--- src/rtl/step_scan_pkg.sv ---
// step_scan_pkg: debounce state encoding, default constants and width helper for step_scan_ctrl
package step_scan_pkg;
  typedef enum logic [1:0] {
    S_LOW       = 2'd0,
    S_WAIT_HIGH = 2'd1,
    S_HIGH      = 2'd2,
    S_WAIT_LOW  = 2'd3
  } db_state_e;
  localparam int DEF_DB_CYCLES = 1000000;
  localparam int DEF_SCAN_DIV  = 100000;
  localparam int DEF_NUM_STEPS = 10;
  localparam int IDX_W         = 4;
  // counter width able to hold 0..n-1, never narrower than one bit
  function automatic int cnt_w(input int n);
    return n > 1 ? $clog2(n) : 1;
  endfunction
endpackage

--- src/rtl/btn_debounce.sv ---
// btn_debounce: 2-FF synchroniser plus four-state debounce FSM for one push-button
//   clk    : system clock
//   rst_n  : asynchronous active-low reset
//   raw    : raw button level, asynchronous to clk
//   stable : debounced level (S_HIGH or S_WAIT_LOW)
//   rise   : one-cycle pulse on a qualified press
module btn_debounce
  import step_scan_pkg::*;
#(
  parameter int DB_CYCLES = DEF_DB_CYCLES
) (
  input  logic clk,
  input  logic rst_n,
  input  logic raw,
  output logic stable,
  output logic rise
);
  localparam int CW = cnt_w(DB_CYCLES);
  localparam logic [CW-1:0] TC = CW'(DB_CYCLES - 1);
  logic [1:0] sync;
  logic s;
  db_state_e state, state_nx;
  logic [CW-1:0] cnt, cnt_nx;
  logic rise_nx;
  assign s = sync[1];
  always_ff @(posedge clk or negedge rst_n) begin
    if (!rst_n) begin
      sync  <= 2'b00;
      state <= S_LOW;
      cnt   <= '0;
      rise  <= 1'b0;
    end else begin
      sync  <= {sync[0], raw};
      state <= state_nx;
      cnt   <= cnt_nx;
      rise  <= rise_nx;
    end
  end
  // rise is only raised on the WAIT_HIGH -> HIGH transition; a bounce back
  // from WAIT_LOW is the same press and stays silent
  always_comb begin
    state_nx = state;
    cnt_nx   = cnt;
    rise_nx  = 1'b0;
    case (state)
      S_LOW:
        if (s) begin
          state_nx = S_WAIT_HIGH;
          cnt_nx   = '0;
        end
      S_WAIT_HIGH:
        if (!s) state_nx = S_LOW;
        else if (cnt == TC) begin
          state_nx = S_HIGH;
          rise_nx  = 1'b1;
        end else cnt_nx = cnt + 1'b1;
      S_HIGH:
        if (!s) begin
          state_nx = S_WAIT_LOW;
          cnt_nx   = '0;
        end
      S_WAIT_LOW:
        if (s) state_nx = S_HIGH;
        else if (cnt == TC) state_nx = S_LOW;
        else cnt_nx = cnt + 1'b1;
      default: state_nx = S_LOW;
    endcase
  end
  assign stable = (state == S_HIGH) || (state == S_WAIT_LOW);
endmodule

--- src/rtl/step_scan_ctrl.sv ---
// step_scan_ctrl: front-panel control - debounced single-step, instruction index and display scan clock
//   CLK          : system clock
//   RST_n        : asynchronous active-low reset
//   btn_step_raw : raw single-step button
//   btn_show_raw : raw result/operand select button
//   step_pulse   : one-cycle pulse per accepted step press
//   i            : instruction index 0..NUM_STEPS-1
//   button_up    : debounced show level (1 = result, 0 = operand)
//   scan_clk     : 50% duty clock, period SCAN_DIV cycles
module step_scan_ctrl
  import step_scan_pkg::*;
#(
  parameter int DB_CYCLES = DEF_DB_CYCLES,
  parameter int SCAN_DIV  = DEF_SCAN_DIV,
  parameter int NUM_STEPS = DEF_NUM_STEPS
) (
  input  logic             CLK,
  input  logic             RST_n,
  input  logic             btn_step_raw,
  input  logic             btn_show_raw,
  output logic             step_pulse,
  output logic [IDX_W-1:0] i,
  output logic             button_up,
  output logic             scan_clk
);
  localparam int SW = cnt_w(SCAN_DIV / 2);
  localparam logic [SW-1:0] SCAN_TC = SW'(SCAN_DIV / 2 - 1);
  localparam logic [IDX_W-1:0] I_LAST = IDX_W'(NUM_STEPS - 1);
  logic unused_step_stable;
  logic unused_show_rise;
  logic [SW-1:0] scnt;
  btn_debounce #(.DB_CYCLES(DB_CYCLES)) u_step (
    .clk    (CLK),
    .rst_n  (RST_n),
    .raw    (btn_step_raw),
    .stable (unused_step_stable),
    .rise   (step_pulse)
  );
  btn_debounce #(.DB_CYCLES(DB_CYCLES)) u_show (
    .clk    (CLK),
    .rst_n  (RST_n),
    .raw    (btn_show_raw),
    .stable (button_up),
    .rise   (unused_show_rise)
  );
  always_ff @(posedge CLK or negedge RST_n) begin
    if (!RST_n) i <= '0;
    else if (step_pulse) i <= (i == I_LAST) ? '0 : i + 1'b1;
  end
  // half-period counter; scan_clk flips at each terminal count
  always_ff @(posedge CLK or negedge RST_n) begin
    if (!RST_n) begin
      scnt     <= '0;
      scan_clk <= 1'b0;
    end else if (scnt == SCAN_TC) begin
      scnt     <= '0;
      scan_clk <= ~scan_clk;
    end else scnt <= scnt + 1'b1;
  end
endmodule

--- config.mk ---
export PLATFORM = ihp-sg13g2
export DESIGN_NAME = step_scan_ctrl
export DESIGN_NICKNAME = d
export VERILOG_FILES = /design/src/rtl/step_scan_pkg.sv /design/src/rtl/btn_debounce.sv /design/src/rtl/step_scan_ctrl.sv
export SDC_FILE = /design/constraint.sdc
export NUM_CORES = 1
export LEC_CHECK = 0
export ABC_AREA = 0
export ABC_CLOCK_PERIOD_IN_PS = 1700
export BUFFER_PORTS_ARGS = -buffer_cell sg13g2_buf_2
export CORE_ASPECT_RATIO = 1.4
export CORE_MARGIN = 20
export CORE_UTILIZATION = 54
export DETAILED_ROUTE_END_ITERATION = 7
export GPL_TIMING_DRIVEN = 0
export PLACE_DENSITY = 0.74
export SLEW_MARGIN = 25
export SYNTH_ARGS = -nofsm -noshare
export SYNTH_HDL_FRONTEND = slang
export SYNTH_SLANG_ARGS = --single-unit
--- constraint.sdc ---
create_clock -name CLK -period 1.7 [get_ports CLK]
set_input_delay 0.085 -clock CLK [delete_from_list [all_inputs] [get_ports CLK]]
set_output_delay 0.085 -clock CLK [all_outputs]
set_load 0.1 [all_outputs]
Word-level counts from Yosys, hierarchy flattened
Cells that the tools add are included.
{"block": "word_totals", "reg_bits": 70, "in_bits": 4}
{"block": "op_classes", "add_sub_neg": 4, "n_eq_ne": 22, "n_mux": 31, "n_bitwise": 1, "reduce_logical": 7}
{"operator": "20-bit two-way mux", "count": 10}
{"operator": "20-bit one-hot mux with 4 select lines", "count": 2}
{"operator": "20-bit by 1-bit adder with 20-bit output (second input constant)", "count": 2}
{"operator": "20-bit == test (second input constant)", "count": 2}
{"operator": "2-bit two-way mux", "count": 12}
{"operator": "16-bit by 1-bit adder with 16-bit output (second input constant)", "count": 1}
{"operator": "16-bit == test (second input constant)", "count": 1}
{"operator": "16-bit two-way mux", "count": 1}
{"operator": "2-bit one-hot mux with 4 select lines", "count": 2}
{"operator": "4-bit AND reduction", "count": 4}
{"operator": "2-bit == test (second input constant)", "count": 4}
{"operator": "2-bit by 1-bit inequality test with 1-bit output (second input constant)", "count": 4}
{"operator": "2-bit inequality test (second input constant)", "count": 4}
{"operator": "3-bit by 1-bit inequality test with 1-bit output (second input constant)", "count": 2}
{"operator": "3-bit inequality test (second input constant)", "count": 2}
{"operator": "4-bit by 1-bit adder with 4-bit output (second input constant)", "count": 1}
{"operator": "2-bit by 1-bit == test with 1-bit output (second input constant)", "count": 2}
{"operator": "4-bit == test (second input constant)", "count": 1}
{"operator": "2-bit logical NOT", "count": 2}
{"operator": "4-bit two-way mux", "count": 1}
{"operator": "1-bit two-way mux", "count": 3}
{"operator": "1-bit logical OR", "count": 1}
{"operator": "1-bit NOT", "count": 1}

Depth between registers and ports, before layout
Gate-level depths: netlist (run 1).
{"block": "depth", "depth_word": 4, "depth_mapped": 8, "depth_no_buf": 6}

Cells and area by module
A second synthesis (run 1) with hierarchy kept.
{"block": "unflattened", "cells_unflattened": 411, "hier_area_um2": 6918.2}
{"module": "btn_debounce", "n_inst": 2, "cells_per_inst": 160, "area_per_inst_um2": 2583.6, "seq_area_each_um2": 1224.7}
{"module": "step_scan_ctrl", "n_inst": 1, "cells_per_inst": 91, "area_per_inst_um2": 1750.9, "seq_area_each_um2": 1028.8}

Worst setup path before layout (run 1)
OpenSTA, ideal clock, no wires.
{"block": "synth_path", "kind": "register to register", "start": "register u_show.state[1]", "end": "register u_show.cnt[13]", "setup_time_ns": 0.124, "t_arrival_ns": 1.520, "t_required_ns": 1.576, "path_slack_ns": 0.056, "path_stages_with_launch": 6, "path_buffers": 0, "period_less_slack_ns": 1.644, "path_cell_list": "dfrbpq_1 -> xnor2_1 -> nor4_1 -> nand4_1 -> xor2_1 -> nor2_1"}
{"block": "synth_between", "elab_chain_len": 3, "word_cells_on_any_way": 10}
{"item": "start, declared", "line_no": "btn_debounce.sv:22", "text": "db_state_e state, state_nx;"}
{"item": "start signal, assigned", "line_no": "btn_debounce.sv:34", "text": "state <= state_nx;"}
{"item": "2-bit == test, or another cell as far along", "line_no": "btn_debounce.sv:45", "text": "case (state)"}
{"item": "2-bit inequality test (no source line) / 2-bit by 1-bit inequality test with 1-bit output (equally long branches)"}
{"item": "4-bit AND reduction (no source line)"}
{"item": "end signal, assigned", "line_no": "btn_debounce.sv:35", "text": "cnt <= cnt_nx;"}
{"item": "end, declared", "line_no": "btn_debounce.sv:23", "text": "logic [CW-1:0] cnt, cnt_nx;"}
Parallel ways exist; a longest one is shown, timed or not.
A chain may end at the register's enable or synchronous reset.

Worst setup path in the final report (run 1)
{"block": "layout_path", "start": "register u_step.cnt[16]", "end": "register u_step.cnt[5]"}
{"block": "layout_between", "elab_chain_len": 4, "word_cells_on_any_way": 5}
{"item": "start, declared", "line_no": "btn_debounce.sv:23"}
{"item": "start signal, assigned", "line_no": "btn_debounce.sv:35"}
{"item": "20-bit == test *", "line_no": "btn_debounce.sv:53, btn_debounce.sv:64"}
{"item": "20-bit two-way mux *"}
{"item": "20-bit two-way mux (on tied branches)"}
{"item": "20-bit one-hot mux with 4 select lines *"}
Mark *: on every way between the ends. The rest lies on a longest branch, timed or not. The select of a mux whose other input is x is not followed.

==> flow_summary_export.csv, run 1 <==
group,metric,value,unit
pwr,p_leak,311,nW
drt,drtPass1Iterations,4,
drt,drtAntennaViolNets,0,
setup_path,crit_path_max_incr_delay,260,ps
timing,timing.final.crit_period,1590,ps
drt,drt-total-wl,9110,um
cells_and_area,drive_above_1_share,12.3,%
pwr,pwr-share-seq,64.2,%
global_routing,grt_util_all_layers,6.12,%
job,drv_cap,0,
pwr,ir_drop,0.00304,V
place,place_inst,375,
place,portBuffers,10,
die,fp.dieW,131,um
die,io_pins,11,
pwr,p_sw,0.000547,W
die,die_h,167,um
synthesis,netlist_top_cells_area,"dfrbpq_1 55%, o21ai_1 4.6%, xor2_1 4.4%, xnor2_1 3.9%, nand3_1 2.9%",
timing,finalMaxSlewViolations,0,
clocking,clk_path_buf_depth,2,
clocking,cts.htree.levels,4,
pwr,power.density,512,nW/um2
die,die-area,21900,um2
drt,drt_iter0_markers,98,
setup_path,cp.arrival,1800,ps
pwr,clkPwrFrac,33.1,%
timing,drv_fanout,1,
drt,post_drt_wl_per_cell,22.5,um
place,place_ws,-38.3,ps
cells_and_area,antenna_cells,0,
clocking,numCtsBuffers,17,
synthesis,ys_seq_area_share,54.8,%
global_routing,antenna_found_initial,0,
global_routing,grt_pass1_vias,2513,
setup_path,critPathLaunchType,"register",
pwr,p_int,0.00303,W
drt,drc,0,
die,taps,0,
clocking,cts-root-buf,"buf_4",
timing,rsz0062_at_grt,"false",
place,place_hpwl,6570,um
setup_path,crit_chain,"nand3_1 -> or4_1 -> nor4_2 -> buf_2 -> nor3_2 -> buf_8 -> buf_2 -> nor2_2",
setup_path,crit_buf_inv,3,
global_routing,grt_pass1_wl,15300,um
clocking,cts.sinks,70,
clocking,clk_latency,340,ps
pwr,comb_power_share,2.7,%
synthesis,yosysTopAreaCell,"dfrbpq_1",
setup_path,crit_family,"simple AND/OR/NAND/NOR gates",
setup_path,worst_setup_path_end_kind,"register",
synthesis,avgSynthCellArea,18.0,um2
timing,fmax,0.630,GHz
cells_and_area,final_core_util,61.7,%
place,gp_congestion,0.476,
synthesis,syn_area,6260,um2
timing,finalHoldViolCount,0,
drt,via_count,2577,
synthesis,synth.distinct_cells,32,
timing,finalSetupViolations,0,
synthesis,synth_top_area_share,54.8,%
global_routing,grt_max_degree,17,
die,core_area,11300,um2
setup_path,critPathMostFrequentCell,"buf_2",
synthesis,synthesis.instances,347,
setup_path,required,1910,ps
outcome,violations,"fanout limit",
cells_and_area,nNetsFinal,401,
hold_path,hold_class,"register to register",
timing,fin_ws,112,ps
cells_and_area,area_delta_synth_final,11.5,%
clocking,clk_pin_slew,30,ps
timing,tightest_slew,478,ps
timing,clock_skew,7.76,ps
die,rows,33,
synthesis,synth_warnings,1,
die,initial_core_util,55.3,%
synthesis,synth_top_flop_cell,"dfrbpq_1",
synthesis,synth_seq_cells,70,
cells_and_area,final_cells,405,
global_routing,overflow,0,
timing,post-route-period-util,93.4,%
setup_path,worst_path_max_delay_cell,"or4_1",
timing,hold_ws,200,ps
synthesis,synth_nets,351,
timing,slew_headroom,81.0,%
setup_path,crit_type,"register to register",
cells_and_area,final_area,6980,um2
outcome,status,"complete, but fails checks",
drt,vias_per_cell,6.36,
place,post_dp_cell_area,6480,um2
pwr,switching_share,15.3,%
clocking,cts_tree,"done",
setup_path,path_max_fanout,8,
metal layers:
metal,GRT usage [%],wire length (um)
Metal4,0,304
Metal5,0,0
Metal2,17.5,5410
Metal3,8.20,3400
metrics by stage:
step	power, W	TNS, ps
final	0.00357	0
after global placement	0.00240	0
after global routing	0.00369	0
after floorplan	0.00236	0
after detailed placement	0.00241	-270
after CTS	0.00360	0
power groups by stage:
stage / registers, W / clock network [W] / logic [W]
floorplan: 0.00231 / 0 / 0.0000500
global placement: 0.00231 / 0 / 0.0000819
detailed placement: 0.00231 / 0 / 0.0000935
CTS: 0.00229 / 0.00121 / 0.0000969
global route: 0.00229 / 0.00128 / 0.000108
finish: 0.00229 / 0.00118 / 0.0000960
flip-flops by register name, indices dropped and copies added, names as in the netlist:
signal and flops:
u_step.state 2, scnt 16, u_show.state 2, u_step.sync 2, u_show.cnt 20, u_step.cnt 20
scan_clk 1, u_show.sync 2, i 4, u_step.rise 1
kinds of logic (layout without fill, tap and decap cells):
logic type | Yosys count | count (layout) | share of synthesized area, %
simple gates | 153 | 153 | 23.8
flops | 70 | 70 | 54.8
compound gates | 57 | 57 | 8.86
xor+xnor | 36 | 36 | 8.34
buf+inv | 27 | 85 | 3.01
mux | 4 | 4 | 1.19
layout make-up:
class	count	area, um2
clock inverters	10	54.4
plain buffers	9	90.7
fillers	557	4330
multi-input cells	250	2650
clock buffers	17	392
repair buffers	31	267
flip-flops and latches	70	3430
inverters	18	98.0
synth_stat cells (6+ instances only):
library cell / instances
and2_1: 8
nor2_2: 11
buf_1: 6
a21oi_1: 14
a21o_1: 10
nand3_1: 20
dfrbpq_1: 70
xnor2_1: 17
nand4_1: 15
nand3b_1: 6
inv_1: 18
nor2_1: 25
o21ai_1: 32
nor3_1: 14
or4_1: 6
nand2_1: 21
xor2_1: 19
what timing repair did:
| action | 4_1_cts | 5_1_grt |
|---|---|---|
| hold buffers | 2 | 0 |
| gates resized for setup | 1 | 2 |
| setup buffers | 0 | 1 |
| hold endpoints to repair | 2 | 0 |
| pin swaps | 0 | 1 |
| cloned | 0 | 0 |
| setup endpoints to repair | 8 | 10 |
cells in the final DEF (no fill, tap or decap):
cell type,synthesis,layout
dfrbpq_1,70,70
o21ai_1,32,32
inv_1,18,28
nor2_1,25,25
buf_1,6,22
nand2_1,21,21
nand3_1,20,20
xor2_1,19,19
xnor2_1,17,17
buf_8,1,17
nand4_1,15,15
buf_2,1,14
a21oi_1,14,14
nor3_1,14,13
nor2_2,11,11
a21o_1,10,10
and2_1,8,8
nand3b_1,6,6
or4_1,6,6
or3_1,5,5
nor4_1,5,5
or2_1,4,4
nand2b_1,3,3
nor4_2,3,3
nor2b_1,3,3
mux2_1,3,3
and4_1,2,2
buf_4,1,2
nor3_2,1,2
dlygate4sd3_1,0,2
and3_1,1,1
mux2_2,1,1
a22oi_1,1,1
worst paths after layout:
path | depth (start not counted) | slack (ps) | from | endpoint
max | 8 | 110 | u_step.cnt[16]$_DFFE_PN0P_ | u_step.cnt[5]$_DFFE_PN0P_
max reg2reg | 8 | 110 | u_step.cnt[16]$_DFFE_PN0P_ | u_step.cnt[5]$_DFFE_PN0P_
min | 0 | 200 | u_step.sync[0]$_DFF_PN0_ | u_step.sync[1]$_DFF_PN0_
min reg2reg | 0 | 200 | u_step.sync[0]$_DFF_PN0_ | u_step.sync[1]$_DFF_PN0_
max in group asynchronous | 4 | 1050 | RST_n | u_show.cnt[11]$_DFFE_PN0P_
min in group asynchronous | 3 | 290 | RST_n | scnt[15]$_DFF_PN0_
Note: power is estimated with default switching activity, not from simulation.
==> run 2: changes to the inputs <==
- ABC_CLOCK_PERIOD_IN_PS: 1700 -> 1650
- clock period: 1.7 -> 1.65 ns (I/O delays scaled with it)
==> flow_summary_export.csv, run 2 (synthesized netlist as in run 1, its figures left out) <==
group,metric,value,unit
setup_path,crit_family,"simple AND/OR/NAND/NOR gates",
timing,fin_ws,111,ps
die,core_area,11300,um2
cells_and_area,drive_above_1_share,12.3,%
clocking,clk_pin_slew,30,ps
cells_and_area,area_delta_synth_final,11.6,%
die,die-area,21900,um2
drt,post_drt_wl_per_cell,22.4,um
timing,setup_tns,0,ps
timing,post-route-period-util,93.3,%
cells_and_area,antenna_cells,0,
setup_path,crit_path_max_incr_delay,440,ps
setup_path,crit_type,"register to register",
setup_path,path_max_fanout,8,
die,rows,33,
outcome,status,"complete, but fails checks",
timing,finalHoldViolCount,0,
timing,clock_skew,7.55,ps
drt,vias_per_cell,6.32,
die,fp.dieW,131,um
cells_and_area,mostFrequentLayoutCell,"dfrbpq_1",
drt,drtAntennaViolNets,0,
global_routing,antenna_found_initial,0,
job,drv_cap,0,
drt,drt-total-wl,9090,um
drt,drt_iter0_markers,91,
timing,timing.final.crit_period,1540,ps
pwr,power.density,526,nW/um2
global_routing,overflow,0,
timing,tightest_slew,479,ps
clocking,cts.htree.levels,4,
die,die_h,167,um
cells_and_area,multiInputGateArea,2650,um2
place,place_hpwl,6570,um
setup_path,crit_buf_inv,2,
drt,via_count,2566,
cells_and_area,seqCellArea,3430,um2
timing,finalMaxSlewViolations,0,
clocking,clk_path_buf_depth,2,
die,initial_core_util,55.3,%
cells_and_area,fill_cells,556,
clocking,clk_latency,330,ps
place,place_inst,375,
clocking,numCtsBuffers,17,
pwr,p_leak,311,nW
cells_and_area,final_cells,406,
global_routing,grt_util_all_layers,6.12,%
pwr,ir_drop,0.00313,V
clocking,cts_tree,"done",
outcome,violations,"fanout limit",
drt,drtPass1Iterations,4,
clocking,cts-root-buf,"buf_4",
cells_and_area,reg_top3,"u_show.cnt (20), u_step.cnt (20), scnt (16)",
die,io_pins,11,
hold_path,hold_class,"register to register",
setup_path,critPathLaunchType,"register",
timing,rsz0062_at_grt,"false",
setup_path,worst_path_max_delay_cell,"nor4_1",
setup_path,worst_setup_path_end_kind,"register",
place,portBuffers,10,
cells_and_area,nNetsFinal,402,
cells_and_area,final_cell_mix,"70 x dfrbpq_1, 32 x o21ai_1, 28 x inv_1",
place,gp_congestion,0.476,
global_routing,grt_max_degree,17,
timing,slew_headroom,80.9,%
setup_path,cp.arrival,1750,ps
setup_path,r2r_slack,110,ps
setup_path,crit_chain,"nand4_1 -> buf_1 -> buf_1 -> nor4_1 -> nand4_1 -> xor2_1 -> nor2_1",
timing,finalSetupViolations,0,
clocking,cts.sinks,70,
place,place_ws,-88.3,ps
timing,drv_fanout,1,
global_routing,grt_pass1_wl,15300,um
setup_path,required,1860,ps
die,taps,0,
drt,drc,0,
timing,fmax,0.650,GHz
global_routing,grt_pass1_vias,2515,
timing,hold_ws,199,ps
-- run 2: cell types whose count changed in the layout (fill, tap and decap cells not counted), sizes merged --
cell  delta
buf      +1
-- run 2: where the power goes --
| part | internal [W] | switching [W] |
|---|---|---|
| logic | 0.0000349 | 0.0000641 |
| registers | 0.00233 | 0.0000281 |
| clock network | 0.000748 | 0.000471 |
-- run 2: final cells by class --
class / instances / share of cell area [%]
Sequential cell: 70 / 49.1
Multi-Input combinational cell: 250 / 37.9
Clock buffer: 17 / 5.61
Timing Repair Buffer: 32 / 3.92
Inverter: 18 / 1.40
Buffer: 9 / 1.30
Clock inverter: 10 / 0.779
-- run 2: final timing paths --
path,end,from,depth (start not counted)
setup / recovery,u_show.cnt[13]$_DFFE_PN0P_,u_show.cnt[0]$_DFFE_PN0P_,7
hold / removal,u_step.sync[1]$_DFF_PN0_,u_step.sync[0]$_DFF_PN0_,0
setup reg to reg,u_show.cnt[13]$_DFFE_PN0P_,u_show.cnt[0]$_DFFE_PN0P_,7
hold reg to reg,u_step.sync[1]$_DFF_PN0_,u_step.sync[0]$_DFF_PN0_,0
max in group asynchronous,u_show.cnt[11]$_DFFE_PN0P_,RST_n,4
min in group asynchronous,scnt[15]$_DFF_PN0_,RST_n,3
-- run 2: repair_timing --
action / in CTS / in global routing
setup buffers: 1 / 1
hold buffers: 2 / 0
endpoints found under the setup margin: 8 / 13
resized for setup: 1 / 2
pin swaps: 1 / 1
endpoints found under the hold margin: 2 / 0
-- run 2: layer usage --
metal,part of all wire [%],track usage (%),routed length [um]
Metal4,4.0,0,367
Metal5,0,0,0
Metal2,59,17.5,5350
Metal3,37,8.20,3370
-- run 2: through the flow --
stage | total power, W | utilization (%) | area [um2]
4_1_cts | 0.00371 | 61.6 | 6970
3_3_place_gp | 0.00247 | 56.1 | 6350
3_5_place_dp | 0.00248 | 57.3 | 6480
5_1_grt | 0.00380 | 61.8 | 6990
2_1_floorplan | 0.00243 | - | 6260
6_report | 0.00368 | 61.8 | 6990
==> run 3: changes to the inputs <==
- PLACE_DENSITY: 0.74 -> 0.71
- SYNTH_HIERARCHICAL: not set -> 1
==> flow_summary_export.csv, run 3 <==
group,metric,value,unit
synthesis,synth_warnings,5,
cells_and_area,antenna_cells,0,
clocking,clk_pin_slew,30,ps
global_routing,grt_util_all_layers,7.02,%
drt,drc,0,
timing,fin_ws,159,ps
timing,setup_tns,0,ps
drt,drt_iter0_markers,229,
cells_and_area,mostFrequentLayoutCell,"dfrbpq_1",
die,core_area,12200,um2
clocking,clk_latency,330,ps
place,gp_congestion,0.462,
hold_path,hold_class,"input pin to asynchronous set/reset pin",
setup_path,crit_type,"register to register",
timing,finalMaxSlewViolations,0,
die,io_pins,11,
timing,post-route-period-util,90.4,%
setup_path,required,1830,ps
timing,slew_headroom,84.2,%
timing,timing.final.crit_period,1490,ps
setup_path,r2r_slack,160,ps
drt,via_count,3137,
pwr,power.density,479,nW/um2
clocking,clk_path_buf_depth,2,
drt,drt-total-wl,11200,um
timing,fmax,0.671,GHz
global_routing,grt_pass1_wl,18900,um
setup_path,critPathLaunchType,"register",
drt,drtAntennaViolNets,0,
setup_path,worst_setup_path_end_kind,"register",
clocking,numCtsBuffers,17,
setup_path,worst_path_max_delay_cell,"nor4_2",
timing,clock_skew,3.64,ps
place,place_ws,173,ps
place,portBuffers,10,
drt,vias_per_cell,6.59,
timing,tightest_slew,397,ps
pwr,ir_drop,0.00508,V
setup_path,crit_chain,"nand3_1 -> nor4_2 -> and2_2 -> nand4_1 -> a221oi_1",
timing,finalHoldViolCount,0,
synthesis,synthesis.instances,408,
clocking,cts_tree,"done",
place,place_hpwl,8050,um
job,drv_cap,0,
cells_and_area,nNetsFinal,472,
timing,finalSetupViolations,0,
cells_and_area,final_cell_mix,"70 x dfrbpq_1, 37 x inv_1, 36 x nand3_1, 36 x nor2_1, 33 x buf_1",
outcome,status,"complete, but fails checks",
die,die_h,173,um
setup_path,reg2reg_depth,5,
setup_path,cp.arrival,1670,ps
die,taps,0,
synthesis,avgSynthCellArea,16.8,um2
drt,drtPass1Iterations,4,
die,fp.dieW,135,um
global_routing,overflow,0,
timing,rsz0062_at_grt,"false",
global_routing,antenna_found_initial,0,
setup_path,path_max_fanout,8,
outcome,violations,"fanout limit",
timing,drv_fanout,1,
cells_and_area,area_delta_synth_final,11.4,%
drt,post_drt_wl_per_cell,23.6,um
global_routing,grt_pass1_vias,3104,
global_routing,grt_max_degree,17,
setup_path,crit_path_max_incr_delay,400,ps
cells_and_area,drive_above_1_share,11.1,%
die,rows,34,
pwr,fin_total_pwr,0.00366,W
clocking,cts.sinks,70,
clocking,cts.htree.levels,4,
die,initial_core_util,56.1,%
cells_and_area,reg_top3,"u_show/cnt (20), u_step/cnt (20), scnt (16)",
timing,hold_ws,102,ps
synthesis,synth_nets,412,
clocking,cts-root-buf,"buf_4",
pwr,p_leak,329,nW
die,die-area,23400,um2
synthesis,syn_area,6850,um2
-- run 3: changes by cell type in the layout (fill, tap and decap cells not counted), sizes merged, moves of 10 or more --
| cell | change |
|---|---|
| buf | +17 |
| xor2 | -12 |
| a21oi | +10 |
| o21ai | -10 |
| nand3 | +16 |
-- run 3: final timing paths --
path | start | end
worst max register to register | u_step/cnt[0]$_DFFE_PN0P_ | u_step/cnt[18]$_DFFE_PN0P_
worst min-delay path | RST_n | u_step/cnt[3]$_DFFE_PN0P_
min in group CLK | u_step/sync[0]$_DFF_PN0_ | u_step/sync[1]$_DFF_PN0_
worst max-delay path | u_step/cnt[0]$_DFFE_PN0P_ | u_step/cnt[18]$_DFFE_PN0P_
max in group asynchronous | RST_n | u_step/rise$_DFF_PN0_
worst min register to register | u_step/sync[0]$_DFF_PN0_ | u_step/sync[1]$_DFF_PN0_
-- run 3: metrics by stage --
step           std cells  utilization (%)  instance area [um2]
5_1_grt              476             62.5                 7640
3_3_place_gp         418             56.9                 6950
2_1_floorplan        408                -                 6850
6_report             476             62.5                 7640
3_5_place_dp         443             58.3                 7130
4_1_cts              472             62.3                 7610
-- run 3: report_power, final --
part           internal [W]  switching (W)
clock network      0.000748       0.000469
registers           0.00231      0.0000144
logic             0.0000421      0.0000768
total               0.00310       0.000560
-- run 3: worst max-delay path: cells and delay by family (launching register included) --
family / cells / cell delay (ps)
and+or+nand+nor: 4 / 960
AOI/OAI and AO/OA: 1 / 160
DFF: 1 / 230
-- run 3: what timing repair did --
item | in CTS | in global routing
setup buffers | 0 | 4
setup endpoints to repair | 0 | 1
gates resized for setup | 0 | 0
hold buffers | 2 | 0
hold endpoints to repair | 2 | 0
-- run 3: area by class of cell --
| cell class | count | area, um2 |
|---|---|---|
| Fill cell | 611 | 4580 |
| Sequential cell | 70 | 3430 |
| Multi-Input combinational cell | 294 | 3020 |
| Clock buffer | 17 | 392 |
| Timing Repair Buffer | 41 | 336 |
| Buffer | 17 | 254 |
| Inverter | 27 | 147 |
| Clock inverter | 10 | 54.4 |
-- run 3: routing by layer --
metal | vias to the layer above | wire length [um] | global-route usage (%) | part of all wire, %
Metal5 | - | 0 | 0 | 0
Metal4 | 0 | 588 | 0 | 5.2
Metal3 | 104 | 4310 | 9.42 | 38
Metal2 | 1401 | 6320 | 19.7 | 56
Metal1 | 1632 | - | - | -
